--- src/rtl/brick_pkg.sv ---
`default_nettype none
// ============================================================================
//  Module      : brick_pkg
//  Description : Shared definitions for the brick-field collision engine:
//                scan FSM state encoding, default playfield geometry and the
//                brick-index width helper.
//  Revision    : 1.0 - initial release
// ============================================================================
package brick_pkg;

    // Scan controller states.
    typedef enum logic [1:0] {
        ST_IDLE = 2'd0,
        ST_SCAN = 2'd1,
        ST_DONE = 2'd2
    } state_t;

    // Default playfield geometry, in pixels.
    localparam int DEF_X0       = 100;
    localparam int DEF_Y0       = 100;
    localparam int DEF_B_WIDTH  = 150;
    localparam int DEF_B_HEIGHT = 40;
    localparam int DEF_GAP      = 20;
    localparam int DEF_BALL_R   = 10;

    // Width of an index able to address n items; never narrower than 1 bit.
    function automatic int brick_idx_width(input int n);
        return (n > 1) ? $clog2(n) : 1;
    endfunction

endpackage
`default_nettype wire

--- src/rtl/brick_hit_test.sv ---
`default_nettype none
// ============================================================================
//  Module      : brick_hit_test
//  Description : Combinational ball-versus-brick overlap test. The ball is a
//                square of half-size BALL_R centred on (i_x, i_y); the brick
//                box is [i_l, i_l+B_WIDTH] x [i_t, i_t+B_HEIGHT].
//  Ports       : i_x, i_y      ball centre (12 bit)
//                i_l, i_t      brick left / top edge (13 bit)
//                o_overlap     ball square touches the brick box
//                o_in_x_span   ball centre x lies within the brick's columns
//                o_in_y_span   ball centre y lies within the brick's rows
//  Revision    : 1.0 - initial release
// ============================================================================
module brick_hit_test
    import brick_pkg::*;
#(
    parameter int B_WIDTH  = DEF_B_WIDTH,
    parameter int B_HEIGHT = DEF_B_HEIGHT,
    parameter int BALL_R   = DEF_BALL_R
) (
    input  logic [11:0] i_x,
    input  logic [11:0] i_y,
    input  logic [12:0] i_l,
    input  logic [12:0] i_t,
    output logic        o_overlap,
    output logic        o_in_x_span,
    output logic        o_in_y_span
);

    localparam logic [12:0] c_W = 13'(B_WIDTH);
    localparam logic [12:0] c_H = 13'(B_HEIGHT);
    localparam logic [12:0] c_R = 13'(BALL_R);

    // One extra bit of headroom so centre+BALL_R never wraps at the 12-bit edge.
    logic [12:0] w_x;
    logic [12:0] w_y;
    logic        w_ovl_x;
    logic        w_ovl_y;

    assign w_x = {1'b0, i_x};
    assign w_y = {1'b0, i_y};

    // Moving the radius to the other side of each inequality keeps the test
    // free of subtraction, so nothing can go negative near the origin.
    assign w_ovl_x = (w_x + c_R >= i_l) && (w_x <= i_l + c_W + c_R);
    assign w_ovl_y = (w_y + c_R >= i_t) && (w_y <= i_t + c_H + c_R);

    assign o_overlap   = w_ovl_x && w_ovl_y;
    assign o_in_x_span = (w_x >= i_l) && (w_x <= i_l + c_W);
    assign o_in_y_span = (w_y >= i_t) && (w_y <= i_t + c_H);

endmodule
`default_nettype wire

--- src/rtl/brick_field_collider.sv ---
`default_nettype none
// ============================================================================
//  Module      : brick_field_collider
//  Description : ROWS x COLS brick field with per-brick hit points. Each
//                accepted ball-position strobe triggers a scan of one brick
//                per pclk; the first live, overlapping brick (outside the
//                post-hit lockout) is struck and the scan ends early.
//  Ports       : pclk, rst_n          clock, asynchronous active-low reset
//                pos_valid, x_pos,    ball-centre strobe (dropped while busy)
//                y_pos
//                level_reset          synchronous restore of the whole field
//                busy, scan_done      scan in progress / end-of-scan pulse
//                hit, hit_idx,        strike pulse, struck brick index and
//                bounce_x, bounce_y   velocity-reversal flags
//                blocks_out,          destroyed-brick mask / all destroyed
//                all_cleared
//  Revision    : 1.0 - initial release
// ============================================================================
module brick_field_collider
    import brick_pkg::*;
#(
    parameter int ROWS        = 4,
    parameter int COLS        = 4,
    parameter int X0          = DEF_X0,
    parameter int Y0          = DEF_Y0,
    parameter int B_WIDTH     = DEF_B_WIDTH,
    parameter int B_HEIGHT    = DEF_B_HEIGHT,
    parameter int GAP         = DEF_GAP,
    parameter int BALL_R      = DEF_BALL_R,
    parameter int HP_W        = 2,
    parameter int HP_INIT     = 2,
    parameter int LOCK_FRAMES = 4
) (
    input  logic                                  pclk,
    input  logic                                  rst_n,
    input  logic                                  pos_valid,
    input  logic [11:0]                           x_pos,
    input  logic [11:0]                           y_pos,
    input  logic                                  level_reset,
    output logic                                  busy,
    output logic                                  scan_done,
    output logic                                  hit,
    output logic [brick_idx_width(ROWS*COLS)-1:0] hit_idx,
    output logic                                  bounce_x,
    output logic                                  bounce_y,
    output logic [ROWS*COLS-1:0]                  blocks_out,
    output logic                                  all_cleared
);

    localparam int c_N  = ROWS * COLS;
    localparam int c_IW = brick_idx_width(c_N);
    localparam int c_CW = brick_idx_width(COLS);
    localparam int c_LW = brick_idx_width(LOCK_FRAMES + 1);

    localparam logic [12:0]     c_X0     = 13'(X0);
    localparam logic [12:0]     c_Y0     = 13'(Y0);
    localparam logic [12:0]     c_X_STEP = 13'(B_WIDTH + GAP);
    localparam logic [12:0]     c_Y_STEP = 13'(B_HEIGHT + GAP);
    localparam logic [HP_W-1:0] c_HP0    = HP_W'(HP_INIT);
    localparam logic [c_LW-1:0] c_LOCK   = c_LW'(LOCK_FRAMES);

    // ------------------------------------------------------------------
    // State
    // ------------------------------------------------------------------
    state_t            state_q,       state_d;
    logic [11:0]       x_q,           x_d;
    logic [11:0]       y_q,           y_d;
    logic [c_IW-1:0]   idx_q,         idx_d;
    logic [c_CW-1:0]   col_q,         col_d;
    logic [12:0]       l_q,           l_d;
    logic [12:0]       t_q,           t_d;
    logic [c_LW-1:0]   lock_q,        lock_d;
    logic              scan_hit_q,    scan_hit_d;
    logic [HP_W-1:0]   hp_q [c_N];
    logic [HP_W-1:0]   hp_d [c_N];

    logic              busy_q,        busy_d;
    logic              scan_done_q,   scan_done_d;
    logic              hit_q,         hit_d;
    logic [c_IW-1:0]   hit_idx_q,     hit_idx_d;
    logic              bounce_x_q,    bounce_x_d;
    logic              bounce_y_q,    bounce_y_d;
    logic [c_N-1:0]    blocks_q,      blocks_d;
    logic              all_cleared_q, all_cleared_d;

    logic              w_overlap;
    logic              w_in_x;
    logic              w_in_y;
    logic [HP_W-1:0]   w_hp_cur;
    logic              w_hit;

    // ------------------------------------------------------------------
    // Geometry test for the brick currently under the scan pointer
    // ------------------------------------------------------------------
    brick_hit_test #(
        .B_WIDTH  (B_WIDTH),
        .B_HEIGHT (B_HEIGHT),
        .BALL_R   (BALL_R)
    ) u_hit_test (
        .i_x         (x_q),
        .i_y         (y_q),
        .i_l         (l_q),
        .i_t         (t_q),
        .o_overlap   (w_overlap),
        .o_in_x_span (w_in_x),
        .o_in_y_span (w_in_y)
    );

    // Hit points of the brick being evaluated.
    always_comb begin
        w_hp_cur = '0;
        for (int i = 0; i < c_N; i++) begin
            if (idx_q == c_IW'(i)) begin
                w_hp_cur = hp_q[i];
            end
        end
    end

    assign w_hit = w_overlap && (w_hp_cur != '0) && (lock_q == '0);

    // ------------------------------------------------------------------
    // Next-state logic
    // ------------------------------------------------------------------
    always_comb begin
        state_d       = state_q;
        x_d           = x_q;
        y_d           = y_q;
        idx_d         = idx_q;
        col_d         = col_q;
        l_d           = l_q;
        t_d           = t_q;
        lock_d        = lock_q;
        scan_hit_d    = scan_hit_q;
        busy_d        = busy_q;
        scan_done_d   = 1'b0;
        hit_d         = 1'b0;
        hit_idx_d     = hit_idx_q;
        bounce_x_d    = bounce_x_q;
        bounce_y_d    = bounce_y_q;
        for (int i = 0; i < c_N; i++) begin
            hp_d[i]     = hp_q[i];
            blocks_d[i] = (hp_q[i] == '0);
        end
        all_cleared_d = &blocks_d;

        if (level_reset) begin
            // Overrides any scan in flight; no hit or scan_done escapes.
            state_d    = ST_IDLE;
            busy_d     = 1'b0;
            lock_d     = '0;
            scan_hit_d = 1'b0;
            for (int i = 0; i < c_N; i++) begin
                hp_d[i] = c_HP0;
            end
        end else begin
            unique case (state_q)
                ST_IDLE: begin
                    if (pos_valid) begin
                        x_d        = x_pos;
                        y_d        = y_pos;
                        idx_d      = '0;
                        col_d      = '0;
                        l_d        = c_X0;
                        t_d        = c_Y0;
                        scan_hit_d = 1'b0;
                        busy_d     = 1'b1;
                        state_d    = ST_SCAN;
                    end
                end

                ST_SCAN: begin
                    if (w_hit) begin
                        for (int i = 0; i < c_N; i++) begin
                            if (idx_q == c_IW'(i)) begin
                                hp_d[i] = hp_q[i] - 1'b1;
                            end
                        end
                        lock_d     = c_LOCK;
                        scan_hit_d = 1'b1;
                        hit_d      = 1'b1;
                        hit_idx_d  = idx_q;
                        // Centre inside the x span means a top/bottom face hit,
                        // inside the y span a side hit; outside both is a corner.
                        bounce_y_d = w_in_x || !(w_in_x || w_in_y);
                        bounce_x_d = w_in_y || !(w_in_x || w_in_y);
                        state_d    = ST_DONE;
                    end else if (idx_q == c_IW'(c_N - 1)) begin
                        state_d = ST_DONE;
                    end else begin
                        idx_d = idx_q + 1'b1;
                        // Edges advance by addition only; column wrap moves
                        // back to the left edge and down one row.
                        if (col_q == c_CW'(COLS - 1)) begin
                            col_d = '0;
                            l_d   = c_X0;
                            t_d   = t_q + c_Y_STEP;
                        end else begin
                            col_d = col_q + 1'b1;
                            l_d   = l_q + c_X_STEP;
                        end
                    end
                end

                ST_DONE: begin
                    scan_done_d = 1'b1;
                    busy_d      = 1'b0;
                    state_d     = ST_IDLE;
                    // A strobe that produced a hit does not count toward the
                    // lockout it just started.
                    if ((lock_q != '0) && !scan_hit_q) begin
                        lock_d = lock_q - 1'b1;
                    end
                end

                default: begin
                    state_d = ST_IDLE;
                    busy_d  = 1'b0;
                end
            endcase
        end
    end

    // ------------------------------------------------------------------
    // Registers
    // ------------------------------------------------------------------
    always_ff @(posedge pclk or negedge rst_n) begin
        if (!rst_n) begin
            state_q       <= ST_IDLE;
            x_q           <= '0;
            y_q           <= '0;
            idx_q         <= '0;
            col_q         <= '0;
            l_q           <= '0;
            t_q           <= '0;
            lock_q        <= '0;
            scan_hit_q    <= 1'b0;
            for (int i = 0; i < c_N; i++) begin
                hp_q[i] <= c_HP0;
            end
            busy_q        <= 1'b0;
            scan_done_q   <= 1'b0;
            hit_q         <= 1'b0;
            hit_idx_q     <= '0;
            bounce_x_q    <= 1'b0;
            bounce_y_q    <= 1'b0;
            blocks_q      <= '0;
            all_cleared_q <= 1'b0;
        end else begin
            state_q       <= state_d;
            x_q           <= x_d;
            y_q           <= y_d;
            idx_q         <= idx_d;
            col_q         <= col_d;
            l_q           <= l_d;
            t_q           <= t_d;
            lock_q        <= lock_d;
            scan_hit_q    <= scan_hit_d;
            for (int i = 0; i < c_N; i++) begin
                hp_q[i] <= hp_d[i];
            end
            busy_q        <= busy_d;
            scan_done_q   <= scan_done_d;
            hit_q         <= hit_d;
            hit_idx_q     <= hit_idx_d;
            bounce_x_q    <= bounce_x_d;
            bounce_y_q    <= bounce_y_d;
            blocks_q      <= blocks_d;
            all_cleared_q <= all_cleared_d;
        end
    end

    assign busy        = busy_q;
    assign scan_done   = scan_done_q;
    assign hit         = hit_q;
    assign hit_idx     = hit_idx_q;
    assign bounce_x    = bounce_x_q;
    assign bounce_y    = bounce_y_q;
    assign blocks_out  = blocks_q;
    assign all_cleared = all_cleared_q;

endmodule
`default_nettype wire

--- config.mk ---
export PLATFORM = ihp-sg13g2
export DESIGN_NAME = brick_field_collider
export DESIGN_NICKNAME = d
export VERILOG_FILES = /design/src/rtl/brick_pkg.sv /design/src/rtl/brick_hit_test.sv /design/src/rtl/brick_field_collider.sv
export SDC_FILE = /design/constraint.sdc
export NUM_CORES = 1
export LEC_CHECK = 0
export BUFFER_PORTS_ARGS = -buffer_cell sg13g2_buf_1
export CELL_PAD_IN_SITES_DETAIL_PLACEMENT = 1
export CELL_PAD_IN_SITES_GLOBAL_PLACEMENT = 1
export CORE_ASPECT_RATIO = 1.2
export CORE_MARGIN = 24
export CORE_UTILIZATION = 52
export DETAILED_ROUTE_END_ITERATION = 10
export PLACE_DENSITY = 0.88
export SLEW_MARGIN = 30
export SYNTH_ARGS = -nofsm -noshare
export SYNTH_HDL_FRONTEND = slang
export SYNTH_SLANG_ARGS = --single-unit
--- constraint.sdc ---
create_clock -name pclk -period 3.1 [get_ports pclk]
set_input_delay 0.31 -clock pclk [delete_from_list [all_inputs] [get_ports pclk]]
set_output_delay 0.31 -clock pclk [all_outputs]
set_load 0.02 [all_outputs]
--- ihp-sg13g2_excerpts/config.mk ---
# Some lines of ihp-sg13g2/config.mk
# The design's config.mk overrides what is set with ?=.
export DONT_USE_CELLS += \
sg13g2_lgcp_1 \
sg13g2_sighold \
sg13g2_slgcp_1 \
sg13g2_dfrbp_2
export MIN_ROUTING_LAYER    ?= Metal2
export MAX_ROUTING_LAYER    ?= Metal5
--- ihp-sg13g2_excerpts/tech.lef ---
# Some lines of ihp-sg13g2/lef/sg13g2_tech.lef
LAYER Metal1
  TYPE ROUTING ;
  DIRECTION HORIZONTAL ;
  PITCH 0.42 ;
  WIDTH 0.16 ;
END Metal1
LAYER Metal2
  TYPE ROUTING ;
  DIRECTION VERTICAL ;
  PITCH 0.48 ;
  WIDTH 0.20 ;
END Metal2
LAYER Metal3
  TYPE ROUTING ;
  DIRECTION HORIZONTAL ;
  PITCH 0.42 ;
  WIDTH 0.20 ;
END Metal3
LAYER Metal4
  TYPE ROUTING ;
  DIRECTION VERTICAL ;
  PITCH 0.48 ;
  WIDTH 0.20 ;
END Metal4
LAYER Metal5
  TYPE ROUTING ;
  DIRECTION HORIZONTAL ;
  PITCH 0.42 ;
  WIDTH 0.20 ;
END Metal5
# Some lines of ihp-sg13g2/lef/sg13g2_stdcell.lef
SITE CoreSite
  CLASS CORE ;
  SIZE 0.48 BY 3.78 ;
END CoreSite
--- ihp-sg13g2_excerpts/setRC.tcl ---
# Some lines of ihp-sg13g2/setRC.tcl
# Resistance in kohm and capacitance in pF, per um of wire. Final timing uses extracted values instead.
set_layer_rc -layer Metal2 -resistance 2.53519E-03 -capacitance 1.69121E-04
set_layer_rc -layer Metal3 -resistance 1.54329E-03 -capacitance 1.82832E-04
set_layer_rc -layer Metal4 -resistance 6.31424E-04 -capacitance 1.66454E-04
set_layer_rc -layer Metal5 -resistance 6.84051E-04 -capacitance 8.57431E-05
set_wire_rc -signal -resistance 2.07259E-03 -capacitance 1.73072E-04
set_wire_rc -clock -resistance 2.48603E-03 -capacitance 1.44812E-04
--- ihp-sg13g2_excerpts/cells.lib ---
/* An excerpt, not the whole library; the values are those that the flow read. It holds, for a
   selection of cell families, the type with the most total area after synthesis of the first run.
   It also covers part of the worst setup path after synthesis of the first run. Delay tables are
   given for some arcs of that path. Where several tables fit an arc's edges, the slowest sets its
   delay; tables that set no delay on this path are left out. Further tables are examples, with
   their first few index points only. Everything else is left out. */
/* ihp-sg13g2/lib/sg13g2_stdcell_typ_1p20V_25C.lib */
library (sg13g2_stdcell_typ_1p20V_25C) {
  delay_model : table_lookup;
  capacitive_load_unit (1,pf);
  leakage_power_unit : "1pW";
  time_unit : "1ns";
  voltage_unit : "1V";
  nom_temperature : 25;
  nom_voltage : 1.2;
  operating_conditions (sg13g2_stdcell_typ_1p20V_25C) {
    process : 1;
    temperature : 25;
    voltage : 1.2;
  }
  power_lut_template (POWER_7x7ds1) {
    variable_1 : input_transition_time;
    variable_2 : total_output_net_capacitance;
  }
  lu_table_template (TIMING_DELAY_7x7ds1) {
    variable_1 : input_net_transition;
    variable_2 : total_output_net_capacitance;
  }
  power_lut_template (passive_POWER_7x1ds1) {
    variable_1 : input_transition_time;
  }
  cell (sg13g2_a21oi_1) {
    area : 9.072;
    cell_leakage_power : 114.477;
    pin (Y) {
      direction : "output";
      function : "!((A1*A2)+B1)";
      internal_power () {
        related_pin : "B1";
        rise_power (POWER_7x7ds1) {
          index_1 ("0.0186, 0.0966");
          index_2 ("0.001, 0.0234");
          values ( \
            "0.00220478, 0.00264468", \
            "0.00214634, 0.00240001" \
          );
        }
      }
    }
    pin (A1) {
      direction : "input";
      capacitance : 0.00301392;
    }
    pin (A2) {
      direction : "input";
      capacitance : 0.00304949;
    }
    pin (B1) {
      direction : "input";
      capacitance : 0.00287829;
    }
  }
  cell (sg13g2_a221oi_1) {
    area : 14.5152;
    pin (Y) {
      direction : "output";
      function : "!((A1*A2)+(B1*B2)+C1)";
      timing () {
        related_pin : "B1";
        timing_sense : negative_unate;
        timing_type : combinational;
        when : "(A1 * !A2 * B2 * !C1)";
        cell_rise (TIMING_DELAY_7x7ds1) {
          index_1 ("0.0186, 0.0966, 0.174, 0.3294, 0.6408, 1.263, 2.5074");
          index_2 ("0.001, 0.0234, 0.039, 0.0648, 0.108, 0.18, 0.3");
          values ( \
            "0.0954356, 0.296232, 0.433787, 0.660945, 1.04095, 1.67418, 2.72955", \
            "0.122105, 0.32595, 0.464102, 0.691878, 1.0722, 1.70558, 2.76193", \
            "0.141586, 0.351917, 0.490416, 0.718543, 1.0994, 1.73289, 2.78956", \
            "0.169938, 0.40228, 0.54362, 0.772564, 1.15366, 1.78748, 2.84372", \
            "0.207464, 0.48954, 0.64349, 0.881386, 1.26593, 1.90095, 2.95675", \
            "0.254606, 0.618826, 0.801697, 1.06937, 1.4767, 2.12261, 3.17955", \
            "0.323366, 0.80188, 1.03714, 1.36095, 1.83484, 2.5348, 3.6255" \
          );
        }
      }
    }
    pin (A1) {
      direction : "input";
      capacitance : 0.00296655;
    }
    pin (A2) {
      direction : "input";
      capacitance : 0.00300247;
    }
    pin (B1) {
      direction : "input";
      capacitance : 0.00292453;
    }
    pin (B2) {
      direction : "input";
      capacitance : 0.00302059;
    }
    pin (C1) {
      direction : "input";
      capacitance : 0.0028559;
    }
  }
  cell (sg13g2_dfrbpq_1) {
    area : 48.9888;
    cell_leakage_power : 510.516;
    pin (Q) {
      direction : "output";
      function : "IQ";
    }
    pin (CLK) {
      direction : "input";
      capacitance : 0.00276968;
      internal_power () {
        rise_power (passive_POWER_7x1ds1) {
          index_1 ("0.0186, 0.0966, 0.174");
          values ( \
            "0.0110468, 0.0106605, 0.0106869" \
          );
        }
      }
    }
    pin (D) {
      direction : "input";
      capacitance : 0.00141962;
    }
    pin (RESET_B) {
      direction : "input";
      capacitance : 0.00508666;
    }
    ff (IQ,IQN) {
      clear : "RESET_B'";
      clocked_on : "CLK";
      next_state : "D";
    }
  }
  cell (sg13g2_mux2_1) {
    area : 18.144;
    pin (X) {
      direction : "output";
      function : "(!S*A0)+(S*A1)";
      timing () {
        related_pin : "S";
        timing_sense : positive_unate;
        timing_type : combinational;
        when : "(!A0 * A1)";
        cell_fall (TIMING_DELAY_7x7ds1) {
          index_1 ("0.0186, 0.0966, 0.174, 0.3294, 0.6408, 1.263, 2.5074");
          index_2 ("0.001, 0.0234, 0.039, 0.0648, 0.108, 0.18, 0.3");
          values ( \
            "0.108231, 0.174103, 0.210186, 0.268315, 0.364718, 0.52482, 0.791297", \
            "0.13872, 0.20482, 0.241274, 0.299409, 0.395742, 0.555853, 0.822246", \
            "0.160688, 0.228133, 0.264794, 0.323126, 0.419581, 0.579726, 0.846489", \
            "0.194421, 0.265247, 0.302119, 0.360774, 0.4575, 0.617735, 0.884337", \
            "0.242293, 0.319649, 0.357619, 0.416473, 0.513441, 0.673999, 0.940927", \
            "0.305747, 0.394415, 0.434667, 0.494957, 0.591891, 0.752426, 1.01931", \
            "0.392534, 0.498699, 0.543199, 0.606752, 0.705641, 0.86717, 1.13446" \
          );
        }
      }
    }
    pin (A0) {
      direction : "input";
      capacitance : 0.00278055;
    }
    pin (A1) {
      direction : "input";
      capacitance : 0.00288461;
    }
    pin (S) {
      direction : "input";
      capacitance : 0.00505031;
    }
  }
  cell (sg13g2_nand2_1) {
    area : 7.2576;
    cell_leakage_power : 81.2456;
    pin (Y) {
      direction : "output";
      function : "!(A*B)";
    }
    pin (A) {
      direction : "input";
      capacitance : 0.00288593;
    }
    pin (B) {
      direction : "input";
      capacitance : 0.00297812;
    }
  }
  cell (sg13g2_nand4_1) {
    area : 10.8864;
    pin (Y) {
      direction : "output";
      function : "!(A*B*C*D)";
      timing () {
        related_pin : "C";
        timing_sense : negative_unate;
        timing_type : combinational;
        cell_fall (TIMING_DELAY_7x7ds1) {
          index_1 ("0.0186, 0.0966, 0.174, 0.3294, 0.6408, 1.263, 2.5074");
          index_2 ("0.001, 0.0234, 0.039, 0.0648, 0.108, 0.18, 0.3");
          values ( \
            "0.0791897, 0.257114, 0.379621, 0.581898, 0.920276, 1.48483, 2.42468", \
            "0.10484, 0.287102, 0.410026, 0.612881, 0.951772, 1.51633, 2.45636", \
            "0.122763, 0.31317, 0.436788, 0.639716, 0.978718, 1.5433, 2.48382", \
            "0.149237, 0.359991, 0.487556, 0.692292, 1.03187, 1.59691, 2.53813", \
            "0.184844, 0.43981, 0.57861, 0.793643, 1.13878, 1.70466, 2.64554", \
            "0.231357, 0.56474, 0.728882, 0.968928, 1.3381, 1.91894, 2.86522", \
            "0.305536, 0.750595, 0.96008, 1.24848, 1.67121, 2.30329, 3.28792" \
          );
        }
      }
    }
    pin (A) {
      direction : "input";
      capacitance : 0.00287103;
    }
    pin (B) {
      direction : "input";
      capacitance : 0.00301034;
    }
    pin (C) {
      direction : "input";
      capacitance : 0.00302907;
    }
    pin (D) {
      direction : "input";
      capacitance : 0.00299934;
    }
  }
  cell (sg13g2_o21ai_1) {
    area : 9.072;
    cell_leakage_power : 126.64;
    pin (Y) {
      direction : "output";
      function : "!((A1+A2)*B1)";
    }
    pin (A1) {
      direction : "input";
      capacitance : 0.00337155;
    }
    pin (A2) {
      direction : "input";
      capacitance : 0.0033406;
    }
    pin (B1) {
      direction : "input";
      capacitance : 0.00320963;
    }
  }
}
# Word-level counts from Yosys, hierarchy flattened
# Index checks and enable logic that the tools add are counted.
dict set report totals {
  regBits 120
  inputBits 28
  out_inout_bits 26
  wordCells 250
}
dict set report op_classes {
  addsub 27
  n_lt_le_gt_ge 8
  eq_ne 27
  n_mux 74
  n_bitwise 1
  n_reduce_logical 80
}
# operator count
set ops {}
lappend ops {{$mux W32} 3}
lappend ops {{$mux W13} 7}
lappend ops {{$mux W2} 40}
lappend ops {{$reduce_and A3 Y1} 20}
lappend ops {{$le A12 B13 Y1} 4}
lappend ops {{$pmux W13 S2} 2}
lappend ops {{$reduce_bool A2 Y1} 20}
lappend ops {{$logic_not A2 Y1} 17}
lappend ops {{$eq A4 B4 Y1 const B} 8}
lappend ops {{$sub A2 B1 Y2 const B} 16}
lappend ops {{$add A12 B4 Y13 const B} 2}
lappend ops {{$add A13 B4 Y13 const B} 2}
lappend ops {{$add A13 B6 Y13 const B} 2}
lappend ops {{$add A13 B8 Y13 const B} 2}
lappend ops {{$ge A12 B13 Y1} 2}
lappend ops {{$ge A13 B13 Y1} 2}
lappend ops {{$eq A4 B3 Y1 const B} 4}
lappend ops {{$reduce_and A16 Y1} 1}
lappend ops {{$mux W4} 3}
lappend ops {{$mux W1} 10}
lappend ops {{$ne A2 B2 Y1 const B} 5}
lappend ops {{$mux W3} 3}
lappend ops {{$ne A3 B3 Y1 const B} 3}
lappend ops {{$reduce_bool A3 Y1} 3}
lappend ops {{other kinds (21)} 36}

# Logic depth before layout (Yosys ltp)
# Gate-level depths: netlist of the first run.
dict set report depth {
  ltp_word 23
  ltp_mapped 16
  depth_no_buf 12
}

# By module
# Synthesis of the first run repeated with hierarchy kept, for this count alone.
dict set report unflattened {
  cells_unflattened 1109
  area_unflattened_um2 15383.2
}
# mod n_inst cells_each area_per_inst_um2 seq_area_each_um2
set by_module_without_submodules {}
lappend by_module_without_submodules {brick_field_collider 1 514 9737.7 5731.7}
lappend by_module_without_submodules {brick_hit_test 1 595 5645.5 0.0}

# Worst setup path after synthesis of the first run
# OpenSTA, ideal clock, no wires.
dict set report synth_path {
  path_kind {register -> register}
  start {register t_q[8]}
  end {register l_q[10]}
  setup_ns 0.129
  arrival_time_ns 1.787
  required_ns 2.971
  slack_ns 1.185
  stages_incl_launch_ff 16
  synth_period_minus_slack_ns 1.915
  cell_sequence {dfrbpq_1 -> buf_8 -> inv_2 -> nor4_2 -> nand2_2 -> mux2_1 -> a221oi_1 -> nand4_1 -> nor4_2 -> buf_4 -> a21oi_2 -> nor2_2 -> inv_4 -> buf_8 -> a21o_1 -> o21ai_1}
}
dict set report synth_between {
  elab_chain_len 9
  word_cells_on_any_way 10
}
# element line
set synth_lines {}
lappend synth_lines {{start, declared} brick_field_collider.sv:71} ;# logic [12:0] t_q, t_d;
lappend synth_lines {{start signal, assigned} brick_field_collider.sv:255} ;# t_q <= t_d;
lappend synth_lines {{$add A13 B6 Y13} brick_hit_test.sv:46} ;# assign w_ovl_y = (w_y + c_R >= i_t) && (w_y <= i_t + c_H + c_R);
lappend synth_lines {{$add A13 B4 Y13} brick_hit_test.sv:46}
lappend synth_lines {{$le A12 B13 Y1} brick_hit_test.sv:46}
lappend synth_lines {{$logic_and A1 B1 Y1 (*)} brick_hit_test.sv:46}
lappend synth_lines {{$logic_and A1 B1 Y1 (*)} brick_hit_test.sv:48} ;# assign o_overlap = w_ovl_x && w_ovl_y;
lappend synth_lines {{$logic_and A1 B1 Y1 (*) (2 in a row)} brick_field_collider.sv:119} ;# assign w_hit = w_overlap && (w_hp_cur != '0) && (lock_q == '0);
lappend synth_lines {{$ne A2 B2 Y1 (no source line) (*)} -}
lappend synth_lines {{$reduce_and A5 Y1 (no source line) (*)} -}
lappend synth_lines {{end signal, assigned} brick_field_collider.sv:254} ;# l_q <= l_d;
lappend synth_lines {{end, declared} brick_field_collider.sv:70} ;# logic [12:0] l_q, l_d;
# Mark *: on every way between the ends. The rest lies on a longest branch, timed or not.
# A chain may end at the register's enable or synchronous reset.

# Final worst setup path of the first run
dict set report layout_path {
  start {register x_q[1]}
  end {register hp_q[1] (netlist name)}
}
dict set report layout_between {
  elab_chain_len 8
  word_cells_on_any_way 9
}
# element line
set layout_lines {}
lappend layout_lines {{start, declared} brick_field_collider.sv:66} ;# logic [11:0] x_q, x_d;
lappend layout_lines {{start signal, assigned} brick_field_collider.sv:229} ;# x_q <= '0;
lappend layout_lines {{start signal, assigned} brick_field_collider.sv:250} ;# x_q <= x_d;
lappend layout_lines {{$add A12 B4 Y13} brick_hit_test.sv:45} ;# assign w_ovl_x = (w_x + c_R >= i_l) && (w_x <= i_l + c_W + c_R);
lappend layout_lines {{$ge A13 B13 Y1} brick_hit_test.sv:45}
lappend layout_lines {{$logic_and A1 B1 Y1 (*)} brick_hit_test.sv:45}
lappend layout_lines {{$logic_and A1 B1 Y1 (*)} brick_hit_test.sv:48}
lappend layout_lines {{$logic_and A1 B1 Y1 (*) (2 in a row)} brick_field_collider.sv:119}
lappend layout_lines {{$reduce_bool A2 Y1 (no source line) (*)} -}
lappend layout_lines {{$reduce_and A3 Y1 (no source line) (*)} -}
lappend layout_lines {{end signal, assigned by index} brick_field_collider.sv:238} ;# hp_q[i] <= c_HP0;
lappend layout_lines {{end signal, assigned by index} brick_field_collider.sv:259} ;# hp_q[i] <= hp_d[i];
lappend layout_lines {{end, declared} brick_field_collider.sv:74} ;# logic [HP_W-1:0] hp_q [c_N];
# Marked as above.

# Use of the excerpt's cells after synthesis of the first run
# cell count total_area_um2
set synth_cell_usage {}
lappend synth_cell_usage {dfrbpq_1 117 5731.7}
lappend synth_cell_usage {a21oi_1 104 943.5}
lappend synth_cell_usage {o21ai_1 104 943.5}
lappend synth_cell_usage {nand2_1 96 696.7}
lappend synth_cell_usage {mux2_1 30 544.3}
lappend synth_cell_usage {a221oi_1 32 464.5}
lappend synth_cell_usage {nand4_1 28 304.8}
lappend synth_cell_usage {{types not in the excerpt (29)} 559 5151.8}
lappend synth_cell_usage {{all cells} 1070 14780.8}

# Worst setup path after synthesis of the first run, arc by arc
# OpenSTA, ideal clock, no wires.
dict set report synth_path_start {
  path_kind {register -> register}
  launch_clk_at_ns 0.0000
}
# cell arc edges input_transition_ns fanout load_pF cell_delay_ns t_out_ns
set synth_arcs {}
lappend synth_arcs {dfrbpq_1 CLK->Q rise->rise 0.0000 1 0.0087 0.1698 0.1698}
lappend synth_arcs {buf_8 A->X rise->rise 0.0467 8 0.0271 0.0798 0.2495}
lappend synth_arcs {inv_2 A->Y rise->fall 0.0282 7 0.0240 0.0485 0.2980}
lappend synth_arcs {nor4_2 A->Y fall->rise 0.0432 6 0.0218 0.2442 0.5423}
lappend synth_arcs {nand2_2 B->Y rise->fall 0.2424 2 0.0080 0.1003 0.6426}
lappend synth_arcs {mux2_1 S->X fall->fall 0.0616 1 0.0029 0.1307 0.7733}
lappend synth_arcs {a221oi_1 B1->Y fall->rise 0.0354 1 0.0031 0.1204 0.8938}
lappend synth_arcs {nand4_1 C->Y rise->fall 0.1102 1 0.0057 0.1468 1.0406}
lappend synth_arcs {nor4_2 B->Y fall->rise 0.1064 1 0.0039 0.1512 1.1917}
lappend synth_arcs {buf_4 A->X rise->rise 0.1026 8 0.0288 0.1380 1.3297}
lappend synth_arcs {a21oi_2 A2->Y rise->fall 0.0484 5 0.0154 0.0830 1.4127}
lappend synth_arcs {nor2_2 B->Y fall->rise 0.0696 4 0.0201 0.1101 1.5228}
lappend synth_arcs {inv_4 A->Y rise->fall 0.1052 2 0.0168 0.0480 1.5708}
lappend synth_arcs {buf_8 A->X fall->fall 0.0332 10 0.0377 0.0830 1.6538}
lappend synth_arcs {a21o_1 A1->X fall->fall 0.0300 1 0.0031 0.1024 1.7562}
lappend synth_arcs {o21ai_1 B1->Y fall->rise 0.0283 1 0.0014 0.0306 1.7869}
dict set report synth_capture {
  arrival_time_ns 1.7869
  required_ns 2.9714
  slack_ns 1.1845
}

==> results of run 1 <==
worst max-delay path, cell delays in order, from the launching register on:
cell,delay (ps)
sg13g2_dfrbpq_1,220
sg13g2_buf_1,180
sg13g2_a21oi_1,190
sg13g2_nor4_2,240
sg13g2_and2_1,180
sg13g2_o21ai_1,80
sg13g2_a22oi_1,110
sg13g2_nand4_1,190
sg13g2_nor4_2,300
sg13g2_buf_1,240
sg13g2_nand4_1,400
sg13g2_or3_1,260
sg13g2_a21oi_1,140
cell usage after synthesis, drive strengths merged (30+ instances only):
master  number
a21o        34
a21oi      110
a221oi      32
buf         92
dfrbpq     117
inv         73
mux2        30
nand2       99
nand2b      39
nand3       40
nor2        87
nor2b       38
o21ai      104
per-layer routing:
metal	wire [um]	GRT usage, %	vias to the layer above
Metal1	-	-	4023
Metal2	21100	30.7	4203
Metal3	14200	13.7	424
Metal4	3110	1.15	9
Metal5	71	0	-
layout make-up:
class                   instances  area share, %
inverters                      73           2.47
clock inverters                11          0.362
flip-flops and latches        117           34.7
clock buffers                  49           9.10
repair buffers                140           6.15
multi-input cells             788           47.2
sequential cells by signal, indices dropped and copies added, names as in the netlist, 2 cells and up:
name and cells:
hp_q 32, x_q 12, state_q 2, blocks_out 16, idx_q 4, hit_idx 4, lock_q 3, l_q 12
t_q 11, col_q 2, y_q 12
power groups by stage:
stage               Sequential [W]  Clock [W]  Combinational [W]
floorplan                  0.00239          0            0.00154
global placement           0.00251          0            0.00179
detailed placement         0.00252          0            0.00184
CTS                        0.00251    0.00219            0.00189
global route               0.00254    0.00227            0.00212
finish                     0.00251    0.00219            0.00192
logic make-up (layout without fill, tap and decap cells):
family / after synthesis / after routing
XOR/XNOR: 19 / 19
AND/OR/NAND/NOR: 430 / 430
AO/OA/AOI/OAI: 309 / 309
flip-flops: 117 / 117
multiplexers: 30 / 30
buffers and inverters: 165 / 273
worst paths after layout:
check,cells after the start,endpoint,from
worst max-delay path,12,hp_q[1]$_DFFE_PN1P_,x_q[1]$_DFFE_PN0P_
worst min-delay path,3,y_q[10]$_DFFE_PN0P_,y_pos[10]
worst max register to register,12,hp_q[1]$_DFFE_PN1P_,x_q[1]$_DFFE_PN0P_
worst min register to register,2,hp_q[13]$_DFFE_PN1P_,hp_q[13]$_DFFE_PN1P_
max in group asynchronous,4,y_q[2]$_DFFE_PN0P_,rst_n
min in group asynchronous,1,hp_q[13]$_DFFE_PN1P_,rst_n
metrics by stage:
step / instances / hold slack, ps / area, um2
finish: 1178 / 98.1 / 16500
global route: 1178 / 69.0 / 16500
CTS: 1178 / 78.2 / 16500
detailed placement: 1118 / 282 / 15000
global placement: 1118 / 276 / 15000
floorplan: 1070 / 258 / 14800
layout by cell type, fill, tap and decap left out, types with 15 or more instances in the layout:
cell type,count
sg13g2_a21o_1,34
sg13g2_dfrbpq_1,117
sg13g2_nand2b_1,39
sg13g2_a221oi_1,32
sg13g2_or2_1,17
sg13g2_nor2b_1,37
sg13g2_nor2_1,85
sg13g2_buf_16,16
sg13g2_a21oi_1,104
sg13g2_and2_1,18
sg13g2_nand3_1,40
sg13g2_o21ai_1,104
sg13g2_buf_1,140
sg13g2_nor3_1,22
sg13g2_nand4_1,28
sg13g2_inv_1,80
sg13g2_xnor2_1,17
sg13g2_or3_1,15
sg13g2_buf_8,33
sg13g2_mux2_1,30
sg13g2_a22oi_1,29
sg13g2_nand2_1,96
==> run summary, run 1 <==
DR DRC count = 0
Highest fanout seen on the critical path = 8
Antenna-violating nets left = 0
Number of detailed-routing iterations run before antenna repair = 5
Number of gates resized after cts = 0
Number of buffers inserted by post-CTS setup repair = 0
Cell type contributing the most total cell area after synthesis = sg13g2_dfrbpq_1
Core outline area = 0.0279 mm2
Endpoint class of the critical path = flop
Area fraction in compound gates after synthesis = 21.5%
Total of max-cap violations = 0
Syn Nets = 1098
Area enclosed by the die boundary = 0.0470 mm2
Max-Slew Margin vs Limit = 83.7%
Pre-CTS setup slack = 416 ps
Iteration-0 DRC count of the detailed router = 705
Tapcells = 0
Clock tree buffer depth = 3
Worst-Margin Slew = 410 ps
Most used DFF post-synth = sg13g2_dfrbpq_1
Floorplan die width = 202 um
Synthesis-to-layout area growth = 11.8%
Setup repair after global routing missed its margin = no
Total number of H-tree levels = 5
Highest achievable clock rate = 348 MHz
Final #Nets = 1197
Sequential fraction of design power = 37.9%
Power density over the cells = 401 mW/mm2
Root cell of the clock tree = sg13g2_buf_8
IO Count = 54
Hold Buf Count CTS = 0
GRT overflow = 0
Multi-input combinational cell area = 0.00780 mm2
Ant diodes = 0
Share of post-route cells with drive strength above 1 = 5.77%
Crit path launch type = flop
Number of pins exceeding their max-slew limit in the final report = 0
Proportion of synthesized chip area in sequential cells = 38.8%
Die H = 233 um
CTS tree = done
Mean routed wirelength per cell = 32.7 um
Share of the synthesized area in the top cell type = 38.8%
Status = complete, but fails checks
Storage cell area = 0.00573 mm2
Syn Area/Cell = 13.8 um2
Routed via count = 8659
Clk sink count = 117
Vias in the first global route = 8461
Pins over their fanout limit = 1
Minimum setup slack in the final design = 230 ps
Combined global-route utilization of all metal layers = 10.9%
First-pass GRT wire length = 60.2 mm
Dominant combinational cell family by area after synthesis = simple AND/OR/NAND/NOR gates
Layout Skew = 18.3 ps
Clock group share of total power = 33.0%
Mux share of post-synthesis cell area = 3.68%
Total number of yosys warnings = 1
Clock latency at the later pin of the worst-skew pair = 380 ps
Number of placement rows = 48
Final total power = 0.00663 W
Final core utilization = 59.3%
Switching portion of total power = 31.2%
Relative contribution of combinational cells to total power = 29.0%
Maximum number of pins on one net before global-route repair = 17
WS Path Type = reg -> reg
Count of port buffers added during placement = 53
Share of the synthesized netlist area taken by xor and xnor gates = 1.87%
Fin crit share = 92.6%
Net load switching power = 0.00207 W
Placer Congestion = 0.476
Antenna violations before repair = 0
Violations in the final reports = max-fanout violations
Largest cells by area after synthesis = sg13g2_dfrbpq_1 (39%), sg13g2_a21oi_1 (6.4%), sg13g2_o21ai_1 (6.4%)
Clock transition at the registers of the reported paths = 20 ps
Int Pwr = 0.00456 W
Number of hold violations in the final report = 0
Crit path arrival time = 3100 ps
Leakage power figure = 671 nW
HPWL after DPL = 26.1 mm
Number of buffers added by the clock tree synthesis step = 49
Maximum resistive drop on vdd = 0.00451 V
Starting utilization of the core area = 53.0%
Post-Synthesis Cells = 1070
Number of synthesized register bits = 117
Wire length reported by the detailed router = 38.5 mm
Number of vias per cell after detailed routing = 7.35
Post-synth cell types = 36
Simple-gate share of the synthesized area = 25.7%
Reg-to-reg slack, setup = 230 ps
Cell area after synthesis = 0.0148 mm2
Required time of the critical path = 3330 ps
Final period demand of the worst path = 2870 ps
Final TNS setup = 0 ps
Number of inserted filler cells in the final layout = 1957
Setup-failing EPs final = 0
Tightest Hold Check Type = in -> reg
Note: power is estimated with default switching activity, not from simulation.
==> run 2, diff against run 1 <==
--- a/config.mk
+++ b/config.mk
@@ -6,13 +6,11 @@
 export NUM_CORES = 1
 export LEC_CHECK = 0
 export BUFFER_PORTS_ARGS = -buffer_cell sg13g2_buf_1
-export CELL_PAD_IN_SITES_DETAIL_PLACEMENT = 1
-export CELL_PAD_IN_SITES_GLOBAL_PLACEMENT = 1
 export CORE_ASPECT_RATIO = 1.2
 export CORE_MARGIN = 24
-export CORE_UTILIZATION = 52
+export CORE_UTILIZATION = 67
 export DETAILED_ROUTE_END_ITERATION = 10
-export PLACE_DENSITY = 0.88
+export PLACE_DENSITY = 0.89
 export SLEW_MARGIN = 30
 export SYNTH_ARGS = -nofsm -noshare
 export SYNTH_HDL_FRONTEND = slang
==> run 2 against run 1 <==
Clock-buffer cell count is the same. Clock skew shrank 13 ps. Final cell count grew 0.17%. Register-to-register slack gained 160 ps. Critical path type unchanged. Largest power group unchanged. The flow still finishes with violations (max-fanout violations).
==> run summary, run 2 (same netlist as run 1, synthesis figures left out) <==
Status = complete, but fails checks
Violations in the final reports = max-fanout violations
Most Frequent Cell on Critical Path = sg13g2_buf_1
Pins over their fanout limit = 1 (unchanged)
Number of placement rows = 42 (-13%)
Placer Congestion = 0.521 (+9.5%)
Count of port buffers added during placement = 53 (unchanged)
Clock tree buffer depth = 3 (unchanged)
WS Path Type = reg -> reg
Required time of the critical path = 3330 ps (about the same)
Start of the worst register-to-register path = t_q[7]$_DFFE_PN0P_
Setup repair after global routing missed its margin = no
Clock latency at the later pin of the worst-skew pair = 360 ps (-20 ps)
Number of buffers added by the clock tree synthesis step = 49 (unchanged)
Tapcells = 0 (unchanged)
Reg-to-reg slack, setup = 390 ps (+160 ps)
Hold Crit Start = y_pos[4]
Number of inserted filler cells in the final layout = 874 (-55%)
Number of pins exceeding their max-slew limit in the final report = 0 (unchanged)
Number of vias per cell after detailed routing = 7.10 (-3.5%)
Routed length on Metal3 = 12.6 mm (-11%)
Power density over the cells = 394 mW/mm2 (-1.8%)
Cell-by-cell listing of the critical path = buf_1, nand2_2, nor4_2, nand2_2, mux2_1, a221oi_1, nand4_1, nor4_2, buf_1, buf_1, nand3_1, or3_1, a21oi_1
Endpoint class of the critical path = flop
Vias in the first global route = 7802 (-7.8%)
Final #Nets = 1199 (+0.17%)
Total number of H-tree levels = 5 (unchanged)
Total of max-cap violations = 0 (unchanged)
IO Count = 54 (unchanged)
Ant diodes = 0 (unchanged)
Antenna violations before repair = 0 (unchanged)
Final period demand of the worst path = 2710 ps (-164 ps)
Wire length reported by the detailed router = 31.5 mm (-18%)
Register-to-Register Path Depth = 13 (+1)
Maximum resistive drop on vdd = 0.0148 V (+230%)
Starting utilization of the core area = 68.8% (+16 points)
Mean routed wirelength per cell = 26.7 um (-18%)
Floorplan die width = 184 um (-9.1%)
Pre-CTS setup slack = 601 ps (+185 ps)
Crit path arrival time = 2940 ps (-160 ps)
Worst reg2reg path endpoint = hp_q[22]$_DFFE_PN0P_
Iteration-0 DRC count of the detailed router = 875 (+24%)
Library cell contributing the largest single delay on the critical path = sg13g2_nor4_2
Synthesis-to-layout area growth = 11.9% (about the same)
Fin crit share = 87.3% (-5.3 points)
Share of post-route cells with drive strength above 1 = 5.76% (-0.0098 points)
Register with the most flip-flops = hp_q
Storage cell area = 0.00573 mm2 (unchanged)
HPWL after DPL = 22.8 mm (-13%)
Maximum number of pins on one net before global-route repair = 17 (unchanged)
Hold Buf Count CTS = 0 (unchanged)
DR DRC count = 0 (unchanged)
Critical path capture point = hp_q[22]$_DFFE_PN0P_
Flip-flop count of the largest register after layout = 32 (unchanged)
Crit path launch type = flop
Die H = 211 um (-9.4%)
Area enclosed by the die boundary = 0.0387 mm2 (-18%)
Clock transition at the registers of the reported paths = 30 ps (about the same)
Number of hold violations in the final report = 0 (unchanged)
Core outline area = 0.0215 mm2 (-23%)
Layout Skew = 5.54 ps (-12.7 ps)
CTS tree = done
Number of detailed-routing iterations run before antenna repair = 5 (unchanged)
Root cell of the clock tree = sg13g2_buf_8
Setup-failing EPs final = 0 (unchanged)
Commonest cells after routing, fill and taps aside = sg13g2_buf_1 (142), sg13g2_dfrbpq_1 (117), sg13g2_o21ai_1 (104), sg13g2_a21oi_1 (104), sg13g2_nand2_1 (96)
Antenna-violating nets left = 0 (unchanged)
Highest fanout seen on the critical path = 8 (unchanged)
Number of buffers inserted by post-CTS setup repair = 0 (unchanged)
Combined global-route utilization of all metal layers = 10.9% (+0.018 points)
Biggest cell delay along the critical path = 280 ps (-120 ps)
Final total power = 0.00651 W (-1.8%)
GRT overflow = 0 (unchanged)
Worst-Margin Slew = 418 ps (+8.76 ps)
Most common cell after layout, fill and taps aside = sg13g2_buf_1
Highest achievable clock rate = 370 MHz (+6.1%)
Minimum setup slack in the final design = 394 ps (+164 ps)
Tightest Hold Check Type = in -> reg
First-pass GRT wire length = 50.5 mm (-16%)
Max-Slew Margin vs Limit = 83.3% (-0.35 points)
Routed via count = 8373 (-3.3%)
Metal4 routed WL = 2.99 mm (-3.9%)
Leakage power figure = 429 nW (-36%)
Metal2 Routed Length = 15.8 mm (-25%)
Launch point of the worst path = t_q[7]$_DFFE_PN0P_
Multi-input combinational cell area = 0.00780 mm2 (unchanged)
Number of gates resized after cts = 0 (unchanged)
Clk sink count = 117 (unchanged)
Final TNS setup = 0 ps (unchanged)
==> run 2: cell types whose count changed in the layout (fill, tap and decap cells not counted) <==
cell / change
sg13g2_buf_1: +2
==> run 2: through the flow <==
stage / hold WS, ps / utilization, % / instance area (um2) / instances
2_1_floorplan: 258 / - / 14800 / 1070
3_3_place_gp: 276 / 69.7 / 15000 / 1120
6_report: 100 / 77.0 / 16500 / 1180
5_1_grt: 78.2 / 77.0 / 16500 / 1180
4_1_cts: 80.7 / 77.0 / 16500 / 1180
3_5_place_dp: 274 / 69.7 / 15000 / 1120
==> run 2: worst max-delay path: cells and delay by family, from the launching register on <==
kind	cells	cell delay (ps)
compound gates	2	220
buf+inv	3	630
flops	1	240
mux	1	140
simple gates	7	1350
==> run 2: area by class of cell <==
type                       instances  area share [%]
inverter                          73            2.47
multi-input combinational        788            47.2
sequential                       117            34.7
clock buffer                      49            9.09
timing repair buffer             142            6.23
clock inverter                    11           0.362
==> run 2: where the power goes <==
part	switching (W)	internal (W)
Combinational	0.00116	0.000703
Sequential	0.000177	0.00232
Clock	0.000617	0.00154
Total	0.00195	0.00456
==> run 2: metal layers <==
layer   track usage, %  vias to the layer above  share of wire, %
Metal4           0.803                       11               9.5
Metal3            15.3                      508                40
Metal5               0                        -              0.28
Metal1               -                     4032                 -
Metal2            29.0                     3822                50
==> run 2: worst min-delay path by stage <==
| stage | to | slack [ps] | depth (start not counted) |
|---|---|---|---|
| after detailed placement | hit_idx[1]$_DFFE_PN0P_ | 270 | 2 |
| after global placement | hit_idx[1]$_DFFE_PN0P_ | 280 | 2 |
| after global routing | y_q[9]$_DFFE_PN0P_ | 80 | 3 |
| after CTS | y_q[9]$_DFFE_PN0P_ | 80 | 3 |
| after floorplan | blocks_out[1]$_DFF_PN0_ | 260 | 1 |
| final | y_q[4]$_DFFE_PN0P_ | 100 | 3 |
==> run 3, diff against run 2 <==
--- a/config.mk
+++ b/config.mk
@@ -8,9 +8,9 @@
 export BUFFER_PORTS_ARGS = -buffer_cell sg13g2_buf_1
 export CORE_ASPECT_RATIO = 1.2
 export CORE_MARGIN = 24
-export CORE_UTILIZATION = 67
+export CORE_UTILIZATION = 50
 export DETAILED_ROUTE_END_ITERATION = 10
-export PLACE_DENSITY = 0.89
+export PLACE_DENSITY = 0.69
 export SLEW_MARGIN = 30
 export SYNTH_ARGS = -nofsm -noshare
 export SYNTH_HDL_FRONTEND = slang
==> run 3 against run 2 <==
The run still ends with max-fanout violations unresolved. Sequential share of layout area about the same. Critical path type unchanged. Total power down 0.78%. Via count down 6.0%.
==> run summary, run 3 (same netlist as run 1, synthesis figures left out) <==
Power density over the cells = 390 mW/mm2 (-0.87%)
Final total power = 0.00646 W (-0.78%)
Status = complete, but fails checks
DR DRC count = 0 (unchanged)
Pre-CTS setup slack = 453 ps (-148 ps)
Pins over their fanout limit = 1 (unchanged)
Placer Congestion = 0.496 (-4.8%)
Root cell of the clock tree = sg13g2_buf_8
Number of detailed-routing iterations run before antenna repair = 4 (-1)
Endpoint class of the critical path = flop
Number of hold violations in the final report = 0 (unchanged)
Flip-flop count of the largest register after layout = 32 (unchanged)
Maximum resistive drop on vdd = 0.00458 V (-69%)
Count of port buffers added during placement = 53 (unchanged)
Metal2 Routed Length = 16.0 mm (+1.3%)
Starting utilization of the core area = 50.8% (-18 points)
Final TNS setup = 0 ps (unchanged)
Core outline area = 0.0291 mm2 (+35%)
Library cell contributing the largest single delay on the critical path = sg13g2_nand4_1
Max-Slew Margin vs Limit = 83.0% (-0.36 points)
Highest fanout seen on the critical path = 8 (unchanged)
GRT overflow = 0 (unchanged)
Worst reg2reg path endpoint = hp_q[17]$_DFFE_PN1P_
Clock latency at the later pin of the worst-skew pair = 370 ps (about the same)
Worst-Margin Slew = 427 ps (+8.98 ps)
Clock transition at the registers of the reported paths = 30 ps (about the same)
Highest metal layer with signal wires = Metal5
Register-to-Register Path Depth = 10 (-3)
Iteration-0 DRC count of the detailed router = 473 (-46%)
Hold Buf Count CTS = 0 (unchanged)
Tightest Hold Check Type = in -> reg
Tapcells = 0 (unchanged)
Total number of H-tree levels = 5 (unchanged)
Antenna-violating nets left = 0 (unchanged)
Number of vias per cell after detailed routing = 6.66 (-6.2%)
Fin crit share = 86.1% (-1.2 points)
Min Hold Slack = 98.1 ps (-2.40 ps)
CTS tree = done
Combined global-route utilization of all metal layers = 8.42% (-2.5 points)
Final #Nets = 1201 (+0.17%)
Routed length on Metal3 = 12.6 mm (+0.21%)
WHS Endpoint = y_q[8]$_DFFE_PN0P_
Antenna violations before repair = 0 (unchanged)
Metal4 routed WL = 1.60 mm (-46%)
Required time of the critical path = 3330 ps (about the same)
Start of the worst register-to-register path = y_q[5]$_DFFE_PN0P_
Violations in the final reports = max-fanout violations
Leakage power figure = 864 nW (+100%)
Register with the most flip-flops = hp_q
Final core utilization = 56.9% (-20 points)
Commonest cells after routing, fill and taps aside = sg13g2_buf_1 (144), sg13g2_dfrbpq_1 (117), sg13g2_o21ai_1 (104), sg13g2_a21oi_1 (104), sg13g2_nand2_1 (96)
Final period demand of the worst path = 2670 ps (-37.4 ps)
Reg-to-reg slack, setup = 430 ps (+40 ps)
Number of pins exceeding their max-slew limit in the final report = 0 (unchanged)
Vias in the first global route = 7673 (-1.7%)
Share of post-route cells with drive strength above 1 = 5.75% (-0.0098 points)
Wire length reported by the detailed router = 30.3 mm (-3.8%)
Floorplan die width = 205 um (+12%)
Number of gates resized after cts = 0 (unchanged)
WS Path Type = reg -> reg
IO Count = 54 (unchanged)
Layout Skew = 6.99 ps (+1.45 ps)
Most common cell after layout, fill and taps aside = sg13g2_buf_1
Area enclosed by the die boundary = 0.0484 mm2 (+25%)
Mean routed wirelength per cell = 25.6 um (-4.0%)
Setup repair after global routing missed its margin = no
Crit path launch type = flop
Clk sink count = 117 (unchanged)
Cell-by-cell listing of the critical path = nand3_1, nor4_1, nand3_1, a22oi_1, nand4_1, nor4_2, buf_1, nand4_1, or3_1, a21oi_1
Clock tree buffer depth = 3 (unchanged)
Total of max-cap violations = 0 (unchanged)
Routed via count = 7871 (-6.0%)
Crit path arrival time = 2900 ps (-40 ps)
Maximum number of pins on one net before global-route repair = 17 (unchanged)
Ant diodes = 0 (unchanged)
Number of placement rows = 49 (+17%)
Biggest cell delay along the critical path = 340 ps (+60 ps)
Synthesis-to-layout area growth = 12.0% (about the same)
WHS Path Cells = 3 (unchanged)
Highest achievable clock rate = 375 MHz (+1.4%)
Number of buffers inserted by post-CTS setup repair = 0 (unchanged)
HPWL after DPL = 22.9 mm (+0.50%)
First-pass GRT wire length = 48.7 mm (-3.6%)
Minimum setup slack in the final design = 432 ps (+37.4 ps)
Hold Crit Start = y_pos[8]
Die H = 236 um (+12%)
Number of buffers added by the clock tree synthesis step = 49 (unchanged)
Setup-failing EPs final = 0 (unchanged)
==> run 3: routing by layer <==
layer | up-vias | GRT usage (%)
Metal1 | 4022 | -
Metal2 | 3589 | 22.1
Metal3 | 255 | 12.5
Metal4 | 5 | 0.276
Metal5 | - | 0
==> run 3: how the worst max path moves through the flow <==
stage	cells after the start	to	slack [ps]	startpoint
after CTS	14	hp_q[25]$_DFFE_PN1P_	440	t_q[4]$_DFFE_PN0P_
final	10	hp_q[17]$_DFFE_PN1P_	430	y_q[5]$_DFFE_PN0P_
after global routing	14	hp_q[0]$_DFFE_PN0P_	160	t_q[4]$_DFFE_PN0P_
after detailed placement	14	hp_q[8]$_DFFE_PN0P_	450	t_q[4]$_DFFE_PN0P_
after floorplan	15	l_q[10]$_DFFE_PN0P_	1180	t_q[8]$_DFFE_PN0P_
after global placement	14	hp_q[0]$_DFFE_PN0P_	500	t_q[4]$_DFFE_PN0P_
==> run 3: per-stage QoR <==
stage | instances | cell area, um2
CTS | 1182 | 16600
finish | 1182 | 16600
detailed placement | 1122 | 15000
floorplan | 1070 | 14800
global route | 1182 | 16600
global placement | 1122 | 15000
==> run 3: power by group <==
group	internal (W)	total [W]	switching, W
clock network	0.00154	0.00214	0.000603
logic	0.000705	0.00181	0.00110
registers	0.00232	0.00251	0.000192
total	0.00456	0.00646	0.00190
==> run 3: layout make-up <==
class                           count  area (um2)
Sequential cell                   117        5730
Multi-Input combinational cell    788        7800
Fill cell                        1667       12500
Inverter                           73         408
Clock inverter                     11        59.9
Timing Repair Buffer              144        1050
Clock buffer                       49        1500
==> run 3: critical path, delay by kind of cell, from the launching register on <==
family / cells / cell delay, ps
simple gates: 7 / 1830
flops: 1 / 250
compound gates: 2 / 250
buf+inv: 1 / 220
